[config.mk]
export PLATFORM = asap7
export DESIGN_NAME = sample_window_flat
export DESIGN_NICKNAME = d
export VERILOG_FILES = /design/src/rtl/sample_window_if.sv /design/src/rtl/sample_window.sv /design/src/flat_wrapper.sv
export SDC_FILE = /design/constraint.sdc
export NUM_CORES = 1
export LEC_CHECK = 0
export BUFFER_PORTS_ARGS = -buffer_cell BUFx2_ASAP7_75t_R
export CELL_PAD_IN_SITES_DETAIL_PLACEMENT = 0
export CELL_PAD_IN_SITES_GLOBAL_PLACEMENT = 1
export CORE_MARGIN = 2
export CORE_UTILIZATION = 30
export CORNER = WC
export DETAILED_ROUTE_END_ITERATION = 10
export PLACE_DENSITY_LB_ADDON = 0.2
export SLEW_MARGIN = 20
export SYNTH_ARGS = -nofsm -noshare
export SYNTH_HDL_FRONTEND = slang
export SYNTH_SLANG_ARGS = --single-unit
export TNS_END_PERCENT = 10
[constraint.sdc]
# times in ps, capacitances in fF
create_clock -name clk -period 1170 [get_ports clk]
set_clock_uncertainty 5 [all_clocks]
set_input_delay 292.5 -clock clk [delete_from_list [all_inputs] [get_ports clk]]
set_output_delay 292.5 -clock clk [all_outputs]
set_load 2 [all_outputs]
[src/rtl/sample_window_if.sv]
// Bundles the sample-window stimulus and observation signals; master drives samples, slave is the window.
// min_smpl/max_smpl exist only when SAMPLE_WINDOW_MINMAX_EN is defined.
interface sample_window_if #(
  parameter int DATA_WIDTH = 12,
  parameter int DEPTH      = 14
);
  localparam int PTR_W = $clog2(DEPTH);
  localparam int CNT_W = $clog2(DEPTH + 1);
  localparam int SUM_W = DATA_WIDTH + CNT_W;

  logic                        in_valid;
  logic [DATA_WIDTH-1:0]       in_smpl;
  logic                        clr;
  logic                        freeze;
  logic [DEPTH*DATA_WIDTH-1:0] out_smpls;
  logic [PTR_W-1:0]            wr_ptr;
  logic [CNT_W-1:0]            count;
  logic                        full;
  logic [SUM_W-1:0]            sum;
  logic                        overrun;

`ifdef SAMPLE_WINDOW_MINMAX_EN
  logic [DATA_WIDTH-1:0]       min_smpl;
  logic [DATA_WIDTH-1:0]       max_smpl;

  modport master (
    output in_valid, in_smpl, clr, freeze,
    input  out_smpls, wr_ptr, count, full, sum, overrun, min_smpl, max_smpl
  );

  modport slave (
    input  in_valid, in_smpl, clr, freeze,
    output out_smpls, wr_ptr, count, full, sum, overrun, min_smpl, max_smpl
  );
`else
  modport master (
    output in_valid, in_smpl, clr, freeze,
    input  out_smpls, wr_ptr, count, full, sum, overrun
  );

  modport slave (
    input  in_valid, in_smpl, clr, freeze,
    output out_smpls, wr_ptr, count, full, sum, overrun
  );
`endif
endinterface

[src/rtl/sample_window.sv]
// Circular window of the last DEPTH samples with running sum; writes visible 1 cycle later, min/max (SAMPLE_WINDOW_MINMAX_EN) 2 cycles.
// No backpressure: every offered sample is stored unless clr wins or freeze drops it (dropped samples set sticky overrun).
module sample_window #(
  parameter int DATA_WIDTH = 12,
  parameter int DEPTH      = 14
) (
  input  logic            clk,
  input  logic            rst_n,
  sample_window_if.slave  win
);
  localparam int PTR_W = $clog2(DEPTH);
  localparam int CNT_W = $clog2(DEPTH + 1);
  localparam int SUM_W = DATA_WIDTH + CNT_W;

  localparam logic [PTR_W-1:0] LAST_PTR = PTR_W'(DEPTH - 1);
  localparam logic [CNT_W-1:0] FULL_CNT = CNT_W'(DEPTH);

  logic [DATA_WIDTH-1:0] slot_q [DEPTH];
  logic [PTR_W-1:0]      wr_ptr_q;
  logic [CNT_W-1:0]      count_q;
  logic [SUM_W-1:0]      sum_q;
  logic                  overrun_q;

  logic                  full;
  logic                  wr_en;
  logic [PTR_W-1:0]      wr_ptr_nxt;
  logic [CNT_W-1:0]      count_nxt;
  logic [SUM_W-1:0]      sum_nxt;
  logic [DATA_WIDTH-1:0] evict_smpl;

  assign full  = (count_q == FULL_CNT);
  assign wr_en = win.in_valid & ~win.freeze & ~win.clr;

  always_comb begin
    wr_ptr_nxt = (wr_ptr_q == LAST_PTR) ? '0 : wr_ptr_q + PTR_W'(1);
    count_nxt  = full ? count_q : count_q + CNT_W'(1);
    // Once full, the slot being overwritten leaves the window, so its value leaves the sum.
    evict_smpl = full ? slot_q[wr_ptr_q] : '0;
    sum_nxt    = sum_q + SUM_W'(win.in_smpl) - SUM_W'(evict_smpl);
  end

  always_ff @(posedge clk or negedge rst_n) begin
    if (!rst_n) begin
      for (int i = 0; i < DEPTH; i++) begin
        slot_q[i] <= '0;
      end
      wr_ptr_q  <= '0;
      count_q   <= '0;
      sum_q     <= '0;
      overrun_q <= 1'b0;
    end else if (win.clr) begin
      for (int i = 0; i < DEPTH; i++) begin
        slot_q[i] <= '0;
      end
      wr_ptr_q  <= '0;
      count_q   <= '0;
      sum_q     <= '0;
      overrun_q <= 1'b0;
    end else if (win.freeze) begin
      if (win.in_valid) begin
        overrun_q <= 1'b1;
      end
    end else if (wr_en) begin
      slot_q[wr_ptr_q] <= win.in_smpl;
      wr_ptr_q         <= wr_ptr_nxt;
      count_q          <= count_nxt;
      sum_q            <= sum_nxt;
    end
  end

  for (genvar g = 0; g < DEPTH; g++) begin : g_out
    assign win.out_smpls[g*DATA_WIDTH +: DATA_WIDTH] = slot_q[g];
  end

  assign win.wr_ptr  = wr_ptr_q;
  assign win.count   = count_q;
  assign win.full    = full;
  assign win.sum     = sum_q;
  assign win.overrun = overrun_q;

`ifdef SAMPLE_WINDOW_MINMAX_EN
  logic [DATA_WIDTH-1:0] min_comb;
  logic [DATA_WIDTH-1:0] max_comb;
  logic [DATA_WIDTH-1:0] min_q;
  logic [DATA_WIDTH-1:0] max_q;

  // Slots fill from 0 upward after clear/reset, so indices below count are exactly the valid ones.
  always_comb begin
    min_comb = '1;
    max_comb = '0;
    for (int i = 0; i < DEPTH; i++) begin
      if (CNT_W'(i) < count_q) begin
        if (slot_q[i] < min_comb) min_comb = slot_q[i];
        if (slot_q[i] > max_comb) max_comb = slot_q[i];
      end
    end
    if (count_q == '0) begin
      min_comb = '0;
    end
  end

  // clr zeroes these in the same edge as count so they never show stale extremes of an empty window.
  always_ff @(posedge clk or negedge rst_n) begin
    if (!rst_n) begin
      min_q <= '0;
      max_q <= '0;
    end else if (win.clr) begin
      min_q <= '0;
      max_q <= '0;
    end else begin
      min_q <= min_comb;
      max_q <= max_comb;
    end
  end

  assign win.min_smpl = min_q;
  assign win.max_smpl = max_q;
`endif
endmodule

[src/flat_wrapper.sv]
// flat-port wrapper written by rule: the top's interface ports become plain ports
module sample_window_flat 
#(
  parameter int DATA_WIDTH = 12,
  parameter int DEPTH      = 14
)
  (clk, rst_n, win_in_valid, win_in_smpl, win_clr, win_freeze, win_out_smpls, win_wr_ptr, win_count, win_full, win_sum, win_overrun);
  sample_window_if #(.DATA_WIDTH(DATA_WIDTH), .DEPTH(DEPTH)) win_i ();
  input  logic clk;
  input  logic rst_n;
  input wire logic [$bits(win_i.in_valid)-1:0] win_in_valid;
  input wire logic [$bits(win_i.in_smpl)-1:0] win_in_smpl;
  input wire logic [$bits(win_i.clr)-1:0] win_clr;
  input wire logic [$bits(win_i.freeze)-1:0] win_freeze;
  output wire logic [$bits(win_i.out_smpls)-1:0] win_out_smpls;
  output wire logic [$bits(win_i.wr_ptr)-1:0] win_wr_ptr;
  output wire logic [$bits(win_i.count)-1:0] win_count;
  output wire logic [$bits(win_i.full)-1:0] win_full;
  output wire logic [$bits(win_i.sum)-1:0] win_sum;
  output wire logic [$bits(win_i.overrun)-1:0] win_overrun;
  assign win_i.in_valid = win_in_valid;
  assign win_i.in_smpl = win_in_smpl;
  assign win_i.clr = win_clr;
  assign win_i.freeze = win_freeze;
  assign win_out_smpls = win_i.out_smpls;
  assign win_wr_ptr = win_i.wr_ptr;
  assign win_count = win_i.count;
  assign win_full = win_i.full;
  assign win_sum = win_i.sum;
  assign win_overrun = win_i.overrun;
  sample_window #(.DATA_WIDTH(DATA_WIDTH), .DEPTH(DEPTH)) u_core (.clk(clk), .rst_n(rst_n), .win(win_i));
endmodule
# Word level (Yosys, flattened, before mapping)
# Index checks and enable logic that the tools add are counted.
[totals]
inputBits = 17
out_inout_bits = 194
regBits = 193
wordCells = 64
[classes]
n_bitwise = 5
add_sub_neg = 4
reduce_logical = 7
eq_ne = 4
n_lt_le_gt_ge = 2
n_mux = 24
[ops]
columns = ["cell", "n"]
rows = [
  ["$mux W168", 3],
  ["$bwmux W168", 1],
  ["$bmux W12 S4", 1],
  ["$demux W12 S4", 1],
  ["$mux W12", 4],
  ["$mux W16", 3],
  ["$mux W4", 8],
  ["$add A16 B12 Y16", 1],
  ["$sub A16 B12 Y16", 1],
  ["$add A4 B1 Y4 const B", 2],
  ["$eq A4 B4 Y1 const B", 2],
  ["$reduce_bool A2 Y1", 3],
  ["$ge A5 B5 Y1 const B", 1],
  ["$lt A5 B1 Y1 const B", 1],
  ["$not A4 Y5", 1],
  ["$ne A2 B2 Y1 const B", 2],
  ["$reduce_and A2 Y1", 2],
  ["$mux W1", 3],
  ["$reduce_and A3 Y1", 1],
  ["$and A1 B1 Y1", 2],
  ["$not A1 Y1", 2],
  ["$logic_and A1 B1 Y1", 1],
]

# Logic depth before layout (Yosys ltp)
# Gate-level depths: netlist of the first run.
[depth]
ltp_word = 9
ltp_mapped = 20
ltp_nobuf = 17

# Worst setup path after synthesis of the first run
# OpenSTA, ideal clock, no wires.
[synth_path]
kind = "register to register"
from = "register u_core.wr_ptr_q[1], in the netlist u_core.win.wr_ptr[1]"
to = "register u_core.sum_q[12], in the netlist u_core.win.sum[12]"
stages_incl_launch_ff = 21
path_slack_ps = 131.5
setup_time_ps = 34.1
arrival_ps = 999.4
cell_sequence = "DFFASRHQNx1 -> BUFx6f -> BUFx12f -> BUFx2 -> BUFx2 -> BUFx2 -> AO21x1 -> AO21x1 -> AOI22x1 -> AO21x1 -> FAx1 -> FAx1 -> MAJx2 -> AO221x1 -> AOI22x1 -> OR3x1 -> AO221x1 -> AND2x2 -> XNOR2x2 -> AND3x1 -> OA21x2"
[synth_between]
elab_chain_len = 9
[synth_rtl]
columns = ["element", "line", "rtl"]
rows = [
  ["start, declared", "sample_window.sv:19", "logic [PTR_W-1:0] wr_ptr_q;"],
  ["start signal, assigned", "sample_window.sv:65", "wr_ptr_q <= wr_ptr_nxt;"],
  ["$not A4 Y5 (not written as such)", "sample_window.sv:38", "evict_smpl = full ? slot_q[wr_ptr_q] : '0;"],
  ["$bmux W12 S4", "sample_window.sv:38", ""],
  ["$mux W12 (not written as such) (2 in a row)", "sample_window.sv:38", ""],
  ["$mux W12", "sample_window.sv:38", ""],
  ["$sub A16 B12 Y16", "sample_window.sv:39", "sum_nxt = sum_q + SUM_W'(win.in_smpl) - SUM_W'(evict_smpl);"],
  ["$mux W16", "sample_window.sv:63", "end else if (wr_en) begin"],
  ["$mux W16", "sample_window.sv:59", "end else if (win.freeze) begin"],
  ["$mux W16", "sample_window.sv:51", "end else if (win.clr) begin"],
  ["end signal, assigned", "sample_window.sv:67", "sum_q <= sum_nxt;"],
  ["end, declared", "sample_window.sv:21", "logic [SUM_W-1:0] sum_q;"],
]
# Every way passes these cells. The select of a mux whose other input is x is not followed.
# A chain may end at the register's enable or synchronous reset.

# Final worst setup path of the first run
# Same ends and word-level chain as after synthesis.

==> reports/qor.yml, run 1 <==
grt_start_max_net_pins: 97
power.density_mw_per_mm2: 1620
cts_root_buf: "BUFx8"
fin_crit_sh_pct: 91.0
end_kind: "register"
dpl_cell_area_sq_um: 195
layout-drive-gt1-share_pct: 37.2
crit_chain: "BUFx5 -> NAND2x1 -> OA211x2 -> OA21x2 -> OR4x1 -> NAND2x1 -> FAx1 -> OR2x2 -> NAND2x1 -> AO221x1 -> AOI22x1 -> OR3x1 -> AO221x1 -> AND2x2 -> XNOR2x2 -> AND3x1 -> OA21x2"
io_pins: 211
drc: 0
first_pass_iters: 4
avgViaCountPerCell: 7.74
yosysSeqAreaShare_pct: 39.5
p_sw_w: 0.000112
gp_congestion: 0.562
tritoncts: "built"
die_area_sq_um: 833
nets: 1652
layout_commonest_cell: "BUFx2"
syn2layout_area_growth_pct: 9.27
coreArea_sq_um: 609
row_count: 91
wl_per_cell_microns: 3.23
grt_pass1_vias: 11800
syn_inst: 1466
m3_length_mm: 2.74
p_int_w: 0.000213
max_stage_delay_ps: 158
diodes: 0
synth.distinct_cells: 36
post-route-min-period_ps: 1065
track_usage_pct: 8.30
timing.final.hold_violations: 0
grt.overflow.total: 0
p_seq_share_pct: 28.7
postSynthAreaPerCell_sq_um: 0.126
h-tree-depth: 4
hold_path.class: "register to register"
drt_iter0_markers: 368
postCtsHoldBufs: 0
design_area_sq_um: 203
numCtsBuffers: 17
final_util_pct: 33.3
worst-path-max-fanout: 49
setup_viol: 0
die_h_microns: 28.9
mostFrequentLayoutCells: "BUFx2, OA211x2, INVx1"
timing.fmax_ghz: 0.939
synth-seq-cells: 193
critical_path_buf_inv_count: 1
p_sw_share_pct: 34.1
rsz0062_at_grt: "false"
synth_area_sq_um: 185
die_w_microns: 28.9
via_count: 14100
p_leak_nw: 2470
pwr-share-comb_pct: 24.5
vdd_ir_drop_max_mv: 1.01
crit_path_start_kind: "register"
crit_arrival_ps: 1144
nFillCells: 3048
cp_common_cell: "NAND2x1"
wl_m2_mm: 2.38
ys_warn_count: 1
postSynth.asyncResetShare_pct: 100
maxSlewViolCount: 0
start_util_pct: 30.4
totalNegativeSetupSlack_ps: 0
wl_m4_microns: 555
clock_sinks: 193
worstMarginPinSlew_ps: 234
routed_wl_mm: 5.86
postCtsSetupBuffers: 0
slowest_stage: "FAx1"
clock_path_buffers: 2
path_clk_slew_ps: 21
path_class: "register to register"
grt_pass1_wl_mm: 8.24
cts_resized: 0
outcome: "finished, final reports clean"
cap_violations: 0
relSlewSlack_pct: 26.9
synthFlopType: "DFFASRHQNx1"
clk_latency_ps: 121
power_frac_clock_pct: 46.7
critPathTopFamily: "simple AND/OR/NAND/NOR gates"
ant_nets: 0
port_buffers: 210
dp_hpwl_mm: 4.25
cp_data_required_time_ps: 1249
==> final timing paths <==
path / endpoint / from / depth (start not counted) / slack, ps
worst max register to register: u_core.win.sum[12] / u_core.win.wr_ptr[1] / 17 / 105
min in group asynchronous: u_core.win.out_smpls[141] / rst_n / 1 / 193
worst min-delay path: u_core.win.sum[7] / u_core.win.sum[7] / 1 / 78
worst max-delay path: u_core.win.sum[12] / u_core.win.wr_ptr[1] / 17 / 105
worst min register to register: u_core.win.sum[7] / u_core.win.sum[7] / 1 / 78
max in group asynchronous: u_core.win.out_smpls[52] / rst_n / 2 / 758
==> metrics by stage <==
stage / instances / setup slack (ps) / hold WS, ps / total power (W)
4_1_cts: 1814 / 112 / 78.4 / 0.000330
5_1_grt: 1816 / 70.3 / 81.5 / 0.000339
6_report: 1816 / 105 / 78.0 / 0.000327
3_3_place_gp: 1782 / 111 / 77.6 / 0.000176
2_1_floorplan: 1658 / 132 / 74.4 / 0.000161
3_5_place_dp: 1784 / 122 / 78.5 / 0.000176
==> kinds of logic (layout without fill, tap and decap cells) <==
family	count (synthesis)	count (layout)	share of synthesized area, %
buffers and inverters	507	483	16.8
AOI/OAI and AO/OA	422	422	25.3
and+or+nand+nor	293	293	14.0
DFF	193	193	39.5
xor gates and xnor gates	26	26	2.26
adders and majority gates	24	24	2.17
other	1	193	0.0236
==> cell type report <==
cell class	instances	area, sq um	area share [%]
multi-input combinational	765	81.0	40.0
sequential	193	73.2	36.1
timing repair buffer	243	18.6	9.20
inverter	210	9.26	4.57
tie	193	8.44	4.17
clock buffer	23	6.08	3.00
tap	182	5.31	2.62
clock inverter	7	0.642	0.317
==> power by group through the flow <==
stage	clock network [W]	registers (W)	logic [W]
2_1_floorplan	0	0.0000945	0.0000668
3_3_place_gp	0	0.0000958	0.0000797
3_5_place_dp	0	0.0000959	0.0000801
4_1_cts	0.000155	0.0000939	0.0000802
5_1_grt	0.000161	0.0000941	0.0000845
6_report	0.000153	0.0000940	0.0000803
==> cells in the mapped netlist, types with 12 or more instances <==
| library cell | n | share of area, % |
|---|---|---|
| AND2x2 | 17 | 0.80 |
| DFFASRHQNx1 | 193 | 39 |
| NOR2x1 | 33 | 1.6 |
| MAJx2 | 12 | 0.85 |
| OA211x2 | 231 | 15 |
| AO21x1 | 124 | 5.9 |
| XOR2x2 | 13 | 1.1 |
| FAx1 | 12 | 1.3 |
| XNOR2x2 | 12 | 1.0 |
| INVx1 | 209 | 4.9 |
| BUFx2 | 294 | 12 |
| OA21x2 | 21 | 1.2 |
| AND3x1 | 12 | 0.57 |
| OR2x2 | 14 | 0.66 |
| NAND2x1 | 182 | 8.6 |
| OR3x1 | 19 | 0.90 |
==> worst register-to-register path: stages (launching register included) <==
cell         delay, ps
DFFASRHQNx1        119
BUFx5               98
NAND2x1             32
OA211x2             57
OA21x2              40
OR4x1               66
NAND2x1             29
FAx1               158
OR2x2               73
NAND2x1             19
AO221x1             45
AOI22x1             20
OR3x1               54
AO221x1             60
AND2x2              39
XNOR2x2             45
AND3x1              38
OA21x2              32
==> sequential cells by signal, indices dropped and copies added (netlist names) <==
name / count
u_core.win.sum: 16
u_core.win.overrun: 1
u_core.win.wr_ptr: 4
u_core.win.count: 4
u_core.win.out_smpls: 168
==> routing by layer <==
metal | up-vias | share of wire (%) | track usage [%]
M4 | 158 | 9.5 | 3.14
M5 | 2 | 3.1 | 2.03
M6 | 0 | 0 | 0
M2 | 8254 | 41 | 19.5
M3 | 862 | 47 | 15.9
M1 | 4785 | - | -
M7 | - | 0 | 0
No activity file was read; power rests on OpenSTA's default activity.
==> inputs of run 2 (changes only) <==
- CELL_PAD_IN_SITES_GLOBAL_PLACEMENT: 1 -> 2
- SLEW_MARGIN: 20 -> unset
==> run 2 against run 1 <==
  * Via count down 0.16%
  * Core utilization about the same
  * Clock power up 3%
  * Final area down 0.11%
  * Wire length up 4.0%
  * Maximum frequency down 2.2%
  * Sequential share of layout area about the same
  * Die area unchanged
  * Register-to-register slack worse by 24 ps
  * Global-route usage up 0.30 points
  * First-iteration DRC count up 20%
  * Worst hold slack worse by 0.85 ps
==> reports/qor.yml, run 2 (synthesis gave the netlist of run 1 again) <==
r2r-start: "u_core.win.wr_ptr[0]"  # was u_core.win.wr_ptr[1]
diodes: 0  # unchanged
whs_path_depth: 1  # unchanged
rsz0062_at_grt: "false"  # unchanged
crit_end: "u_core.win.sum[12]"  # unchanged
postCtsSetupBuffers: 0  # unchanged
vdd_ir_drop_max_mv: 0.824  # was 1.01 mV
postCtsHoldBufs: 0  # unchanged
r2r_cells: 16  # was 17
cts_root_buf: "BUFx8"  # unchanged
multiInputGateArea_sq_um: 81.0  # unchanged
power.density_mw_per_mm2: 1640  # was 1620 mW/mm^2
dp_slack_ps: 89.9  # was 122 ps
clock_sinks: 193  # unchanged
nFillCells: 3130  # was 3048
numCtsBuffers: 17  # unchanged
layout_commonest_cell: "BUFx2"  # unchanged
grt_pass1_wl_mm: 8.45  # was 8.24 mm
end_kind: "register"  # unchanged
gp_congestion: 0.564  # was 0.562
clock_path_buffers: 2  # unchanged
outcome: "finished, final reports clean"  # unchanged
syn2layout_area_growth_pct: 9.16  # was 9.27%
worstMarginPinSlew_ps: 285  # was 234 ps
avgViaCountPerCell: 7.73  # was 7.74
coreArea_sq_um: 609  # unchanged
relSlewSlack_pct: 11.1  # was 26.9%
startpoint: "u_core.win.wr_ptr[0]"  # was u_core.win.wr_ptr[1]
layout_setup_ws_ps: 81.2  # was 105 ps
cap_violations: 0  # unchanged
design_area_sq_um: 202  # was 203 sq um
timing.final.hold_violations: 0  # unchanged
final_util_pct: 33.2  # was 33.3%
grt_start_max_net_pins: 110  # was 97
cts_resized: 0  # unchanged
cp_data_required_time_ps: 1250  # was 1249 ps
die_w_microns: 28.9  # unchanged
track_usage_pct: 8.59  # was 8.30%
h-tree-depth: 4  # unchanged
worst-path-max-fanout: 14  # was 49
path_class: "register to register"  # unchanged
timing.fmax_ghz: 0.918  # was 0.939 GHz
seqCellArea_sq_um: 73.2  # unchanged
clk_latency_ps: 122  # was 121 ps
grt.overflow.total: 0  # unchanged
setup_viol: 0  # unchanged
routed_wl_mm: 6.09  # was 5.86 mm
mostFrequentLayoutCells: "BUFx2, OA211x2, INVx1"  # unchanged
tritoncts: "built"  # unchanged
largest_reg_flops: 168  # unchanged
dpl_cell_area_sq_um: 195  # about the same
ant_nets: 0  # unchanged
dp_hpwl_mm: 4.37  # was 4.25 mm
crit_path_start_kind: "register"  # unchanged
post-route-min-period_ps: 1089  # was 1065 ps
hold_path.class: "register to register"  # unchanged
regToRegEndpoint: "u_core.win.sum[12]"  # unchanged
totalNegativeSetupSlack_ps: 0  # unchanged
ff2ff_setup_slack_ps: 81  # was 105 ps
row_count: 91  # unchanged
nets: 1651  # was 1652
die_area_sq_um: 833  # unchanged
via_count: 14000  # was 14100
layout-drive-gt1-share_pct: 37.2  # about the same
drt_iter0_markers: 443  # was 368
first_pass_iters: 4  # unchanged
port_buffers: 210  # unchanged
p_leak_nw: 2460  # was 2470 nW
start_util_pct: 30.4  # unchanged
grt_pass1_vias: 11800  # about the same
path_clk_slew_ps: 21  # about the same
maxSlewViolCount: 0  # unchanged
drc: 0  # unchanged
fin_crit_sh_pct: 93.1  # was 91.0%
io_pins: 211  # unchanged
crit_arrival_ps: 1169  # was 1144 ps
die_h_microns: 28.9  # unchanged
wl_per_cell_microns: 3.35  # was 3.23 microns
run 2: per-layer routing:
layer / wire length, microns / vias up / track usage [%]
M1: - / 4784 / -
M7: 0 / - / 0
M6: 0 / 0 / 0
M4: 517 / 159 / 3.14
M2: 2530 / 8301 / 20.2
M3: 2850 / 795 / 16.7
M5: 187 / 0 / 1.98
run 2: cell type report:
cell class | count | share of cell area, %
Clock buffer | 26 | 3.19
Clock inverter | 6 | 0.267
Inverter | 210 | 4.58
Multi-Input combinational cell | 765 | 40.0
Sequential cell | 193 | 36.2
Tap cell | 182 | 2.62
Tie cell | 193 | 4.17
Timing Repair Buffer | 242 | 8.96
run 2: worst min path at each step:
stage | slack (ps) | endpoint | start
floorplan | 74 | u_core.win.sum[10] | u_core.win.sum[10]
finish | 77 | u_core.win.sum[5] | u_core.win.sum[5]
detailed placement | 79 | u_core.win.sum[5] | u_core.win.sum[5]
global route | 80 | u_core.win.sum[10] | u_core.win.sum[10]
CTS | 79 | u_core.win.sum[5] | u_core.win.sum[5]
global placement | 78 | u_core.win.sum[5] | u_core.win.sum[5]
run 2: worst max-delay path, cell delays in order, from the launching register on:
cell	delay [ps]
DFFASRHQNx1	129
BUFx2	74
OR4x1	69
BUFx2	56
OA222x2	60
AO21x1	39
FAx1	136
FAx1	92
MAJx2	56
AO221x1	53
AOI22x1	20
OR3x1	53
AO221x1	57
AND2x2	38
XNOR2x2	45
AND3x1	38
OA21x2	32
run 2: stage by stage:
step | hold slack, ps | instances | power, W
2_1_floorplan | 74.4 | 1658 | 0.000161
3_3_place_gp | 78.0 | 1785 | 0.000176
3_5_place_dp | 78.9 | 1785 | 0.000176
4_1_cts | 78.8 | 1817 | 0.000334
5_1_grt | 80.0 | 1817 | 0.000343
6_report | 77.1 | 1817 | 0.000331
run 2: report_power, final:
group,switching (W),internal (W)
sequential,0.00000349,0.0000901
clock,0.0000644,0.0000926
combinational,0.0000439,0.0000340
==> inputs of run 3 (changes only) <==
==> constraint.sdc (replaced) <==
# times in ps, capacitances in fF
create_clock -name clk -period 1170 [get_ports clk]
set_clock_uncertainty 5 [all_clocks]
set_input_delay 351 -clock clk [delete_from_list [all_inputs] [get_ports clk]]
set_output_delay 351 -clock clk [all_outputs]
set_load 2 [all_outputs]
==> run 3 against run 2 <==
  * Combinational power about the same
  * Worst hold slack better by 0.23 ps
  * Non-clock buffer count unchanged
  * Highest routed layer unchanged
  * Global-route usage about the same
  * Maximum frequency down 2.3%
  * Die area unchanged
  * Register-to-register slack worse by 26 ps
  * Critical path depth unchanged
  * Count of clock-buffer cells in the layout down 6
  * Core utilization down 0.060 points
==> reports/qor.yml, run 3 (synthesis gave the netlist of run 1 again) <==
drc: 0  # unchanged
grt_pass1_wl_mm: 8.40  # was 8.45 mm
stdcell_count: 1817  # unchanged
largest_reg_flops: 168  # unchanged
clock_sinks: 193  # unchanged
timing.fmax_ghz: 0.897  # was 0.918 GHz
crit_arrival_ps: 1196  # was 1169 ps
cts_root_buf: "BUFx8"  # unchanged
track_usage_pct: 8.56  # was 8.59%
clk_latency_ps: 122  # about the same
maxSlewViolCount: 0  # unchanged
power.density_mw_per_mm2: 1610  # was 1640 mW/mm^2
vdd_ir_drop_max_mv: 0.914  # was 0.824 mV
nets: 1651  # unchanged
routed_wl_mm: 6.04  # was 6.09 mm
fin_crit_sh_pct: 95.3  # was 93.1%
dp_cells: 1785  # unchanged
h-tree-depth: 4  # unchanged
grt_start_max_net_pins: 100  # was 110
wl_per_cell_microns: 3.32  # was 3.35 microns
ant_nets: 0  # unchanged
drt_iter0_markers: 395  # was 443
postCtsSetupBuffers: 0  # unchanged
rsz0062_at_grt: "false"  # unchanged
wl_m4_microns: 524  # was 517 microns
p_leak_nw: 2450  # was 2460 nW
tritoncts: "built"  # unchanged
die_h_microns: 28.9  # unchanged
start_util_pct: 30.4  # unchanged
timing.final.hold_violations: 0  # unchanged
nFillCells: 3043  # was 3130
mostFrequentLayoutCells: "BUFx2, OA211x2, INVx1"  # unchanged
die_area_sq_um: 833  # unchanged
post-route-min-period_ps: 1115  # was 1089 ps
avgViaCountPerCell: 7.68  # was 7.73
hold_path.class: "register to register"  # unchanged
first_pass_iters: 5  # was 4
diodes: 0  # unchanged
numCtsBuffers: 17  # unchanged
worstMarginPinSlew_ps: 295  # was 285 ps
crit_path_start_kind: "register"  # unchanged
port_buffers: 210  # unchanged
totalNegativeSetupSlack_ps: 0  # unchanged
grt_pass1_vias: 11700  # was 11800
layout_commonest_cell: "BUFx2"  # unchanged
cts_resized: 0  # unchanged
via_count: 14000  # about the same
end_kind: "register"  # unchanged
path_clk_slew_ps: 22  # was 21 ps
grt.overflow.total: 0  # unchanged
syn2layout_area_growth_pct: 8.96  # was 9.16%
coreArea_sq_um: 609  # unchanged
layout-drive-gt1-share_pct: 37.2  # unchanged
seqCellArea_sq_um: 73.2  # unchanged
worst-path-max-fanout: 41  # was 14
gp_congestion: 0.565  # was 0.564
clock_path_buffers: 2  # unchanged
multiInputGateArea_sq_um: 81.0  # unchanged
io_pins: 211  # unchanged
m3_length_mm: 2.87  # was 2.85 mm
setup_viol: 0  # unchanged
postCtsHoldBufs: 0  # unchanged
outcome: "finished, final reports clean"  # unchanged
wl_m2_mm: 2.45  # was 2.53 mm
cap_violations: 0  # unchanged
dp_hpwl_mm: 4.34  # was 4.37 mm
die_w_microns: 28.9  # unchanged
relSlewSlack_pct: 7.77  # was 11.1%
row_count: 91  # unchanged
cp_data_required_time_ps: 1251  # was 1250 ps
path_class: "register to register"  # unchanged
[run 3: cell types whose count changed in the layout (fill, tap and decap cells not counted), sizes merged]
| cell | before | now |
|---|---|---|
| BUF | 268 | 262 |
| INV | 216 | 222 |
[run 3: metal layers]
layer	up-vias	share of wire (%)	GRT usage [%]
M1	4784	-	-
M2	8248	41	19.6
M3	777	48	16.8
M4	147	8.7	3.49
M5	0	3.1	1.91
M6	0	0	0
M7	-	0	0
[run 3: worst max-delay path: stages (launching register included)]
cell,delay (ps)
DFFASRHQNx1,99
BUFx5,77
NAND2x1,57
OR3x1,98
OA222x2,84
AO21x1,37
FAx1,139
FAx1,89
MAJx2,55
AO221x1,52
AOI22x1,19
OR3x1,52
AO221x1,57
AND2x2,38
XNOR2x2,45
AND3x1,38
OA21x2,32
[run 3: final timing paths]
check                                      from                        end  slack (ps)  depth (start not counted)
setup / recovery           u_core.win.wr_ptr[0]         u_core.win.sum[12]          55                         16
hold / removal                u_core.win.sum[8]          u_core.win.sum[8]          77                          1
setup reg to reg           u_core.win.wr_ptr[0]         u_core.win.sum[12]          55                         16
hold reg to reg               u_core.win.sum[8]          u_core.win.sum[8]          77                          1
max in group asynchronous                 rst_n       u_core.win.wr_ptr[0]         680                          2
min in group asynchronous                 rst_n  u_core.win.out_smpls[127]         246                          1
[run 3: per-stage QoR]
| step | area, sq um | power (W) | util (%) | setup WS (ps) | hold WS [ps] |
|---|---|---|---|---|---|
| 3_5_place_dp | 195 | 0.000176 | 32.1 | 64.2 | 78.6 |
| 4_1_cts | 202 | 0.000328 | 33.2 | 58.7 | 78.5 |
| 6_report | 202 | 0.000326 | 33.2 | 55.0 | 77.3 |
| 3_3_place_gp | 195 | 0.000176 | 32.1 | 83.0 | 78.0 |
| 2_1_floorplan | 194 | 0.000161 | - | 132 | 74.4 |
| 5_1_grt | 202 | 0.000338 | 33.2 | 6.05 | 80.0 |
[run 3: final cells by class]
| class | instances | area share, % |
|---|---|---|
| tie cells | 193 | 4.18 |
| repair buffers | 242 | 8.96 |
| multi-input cells | 765 | 40.1 |
| well taps | 182 | 2.63 |
| flip-flops and latches | 193 | 36.2 |
| clock inverters | 12 | 0.505 |
| clock buffers | 20 | 2.80 |
| inverters | 210 | 4.58 |
[run 3: power breakdown]
part	internal (W)	switching, W	leakage [nW]
Combinational	0.0000342	0.0000439	1960
Sequential	0.0000901	0.00000336	352
Clock	0.0000847	0.0000671	139
Total	0.000209	0.000114	2450
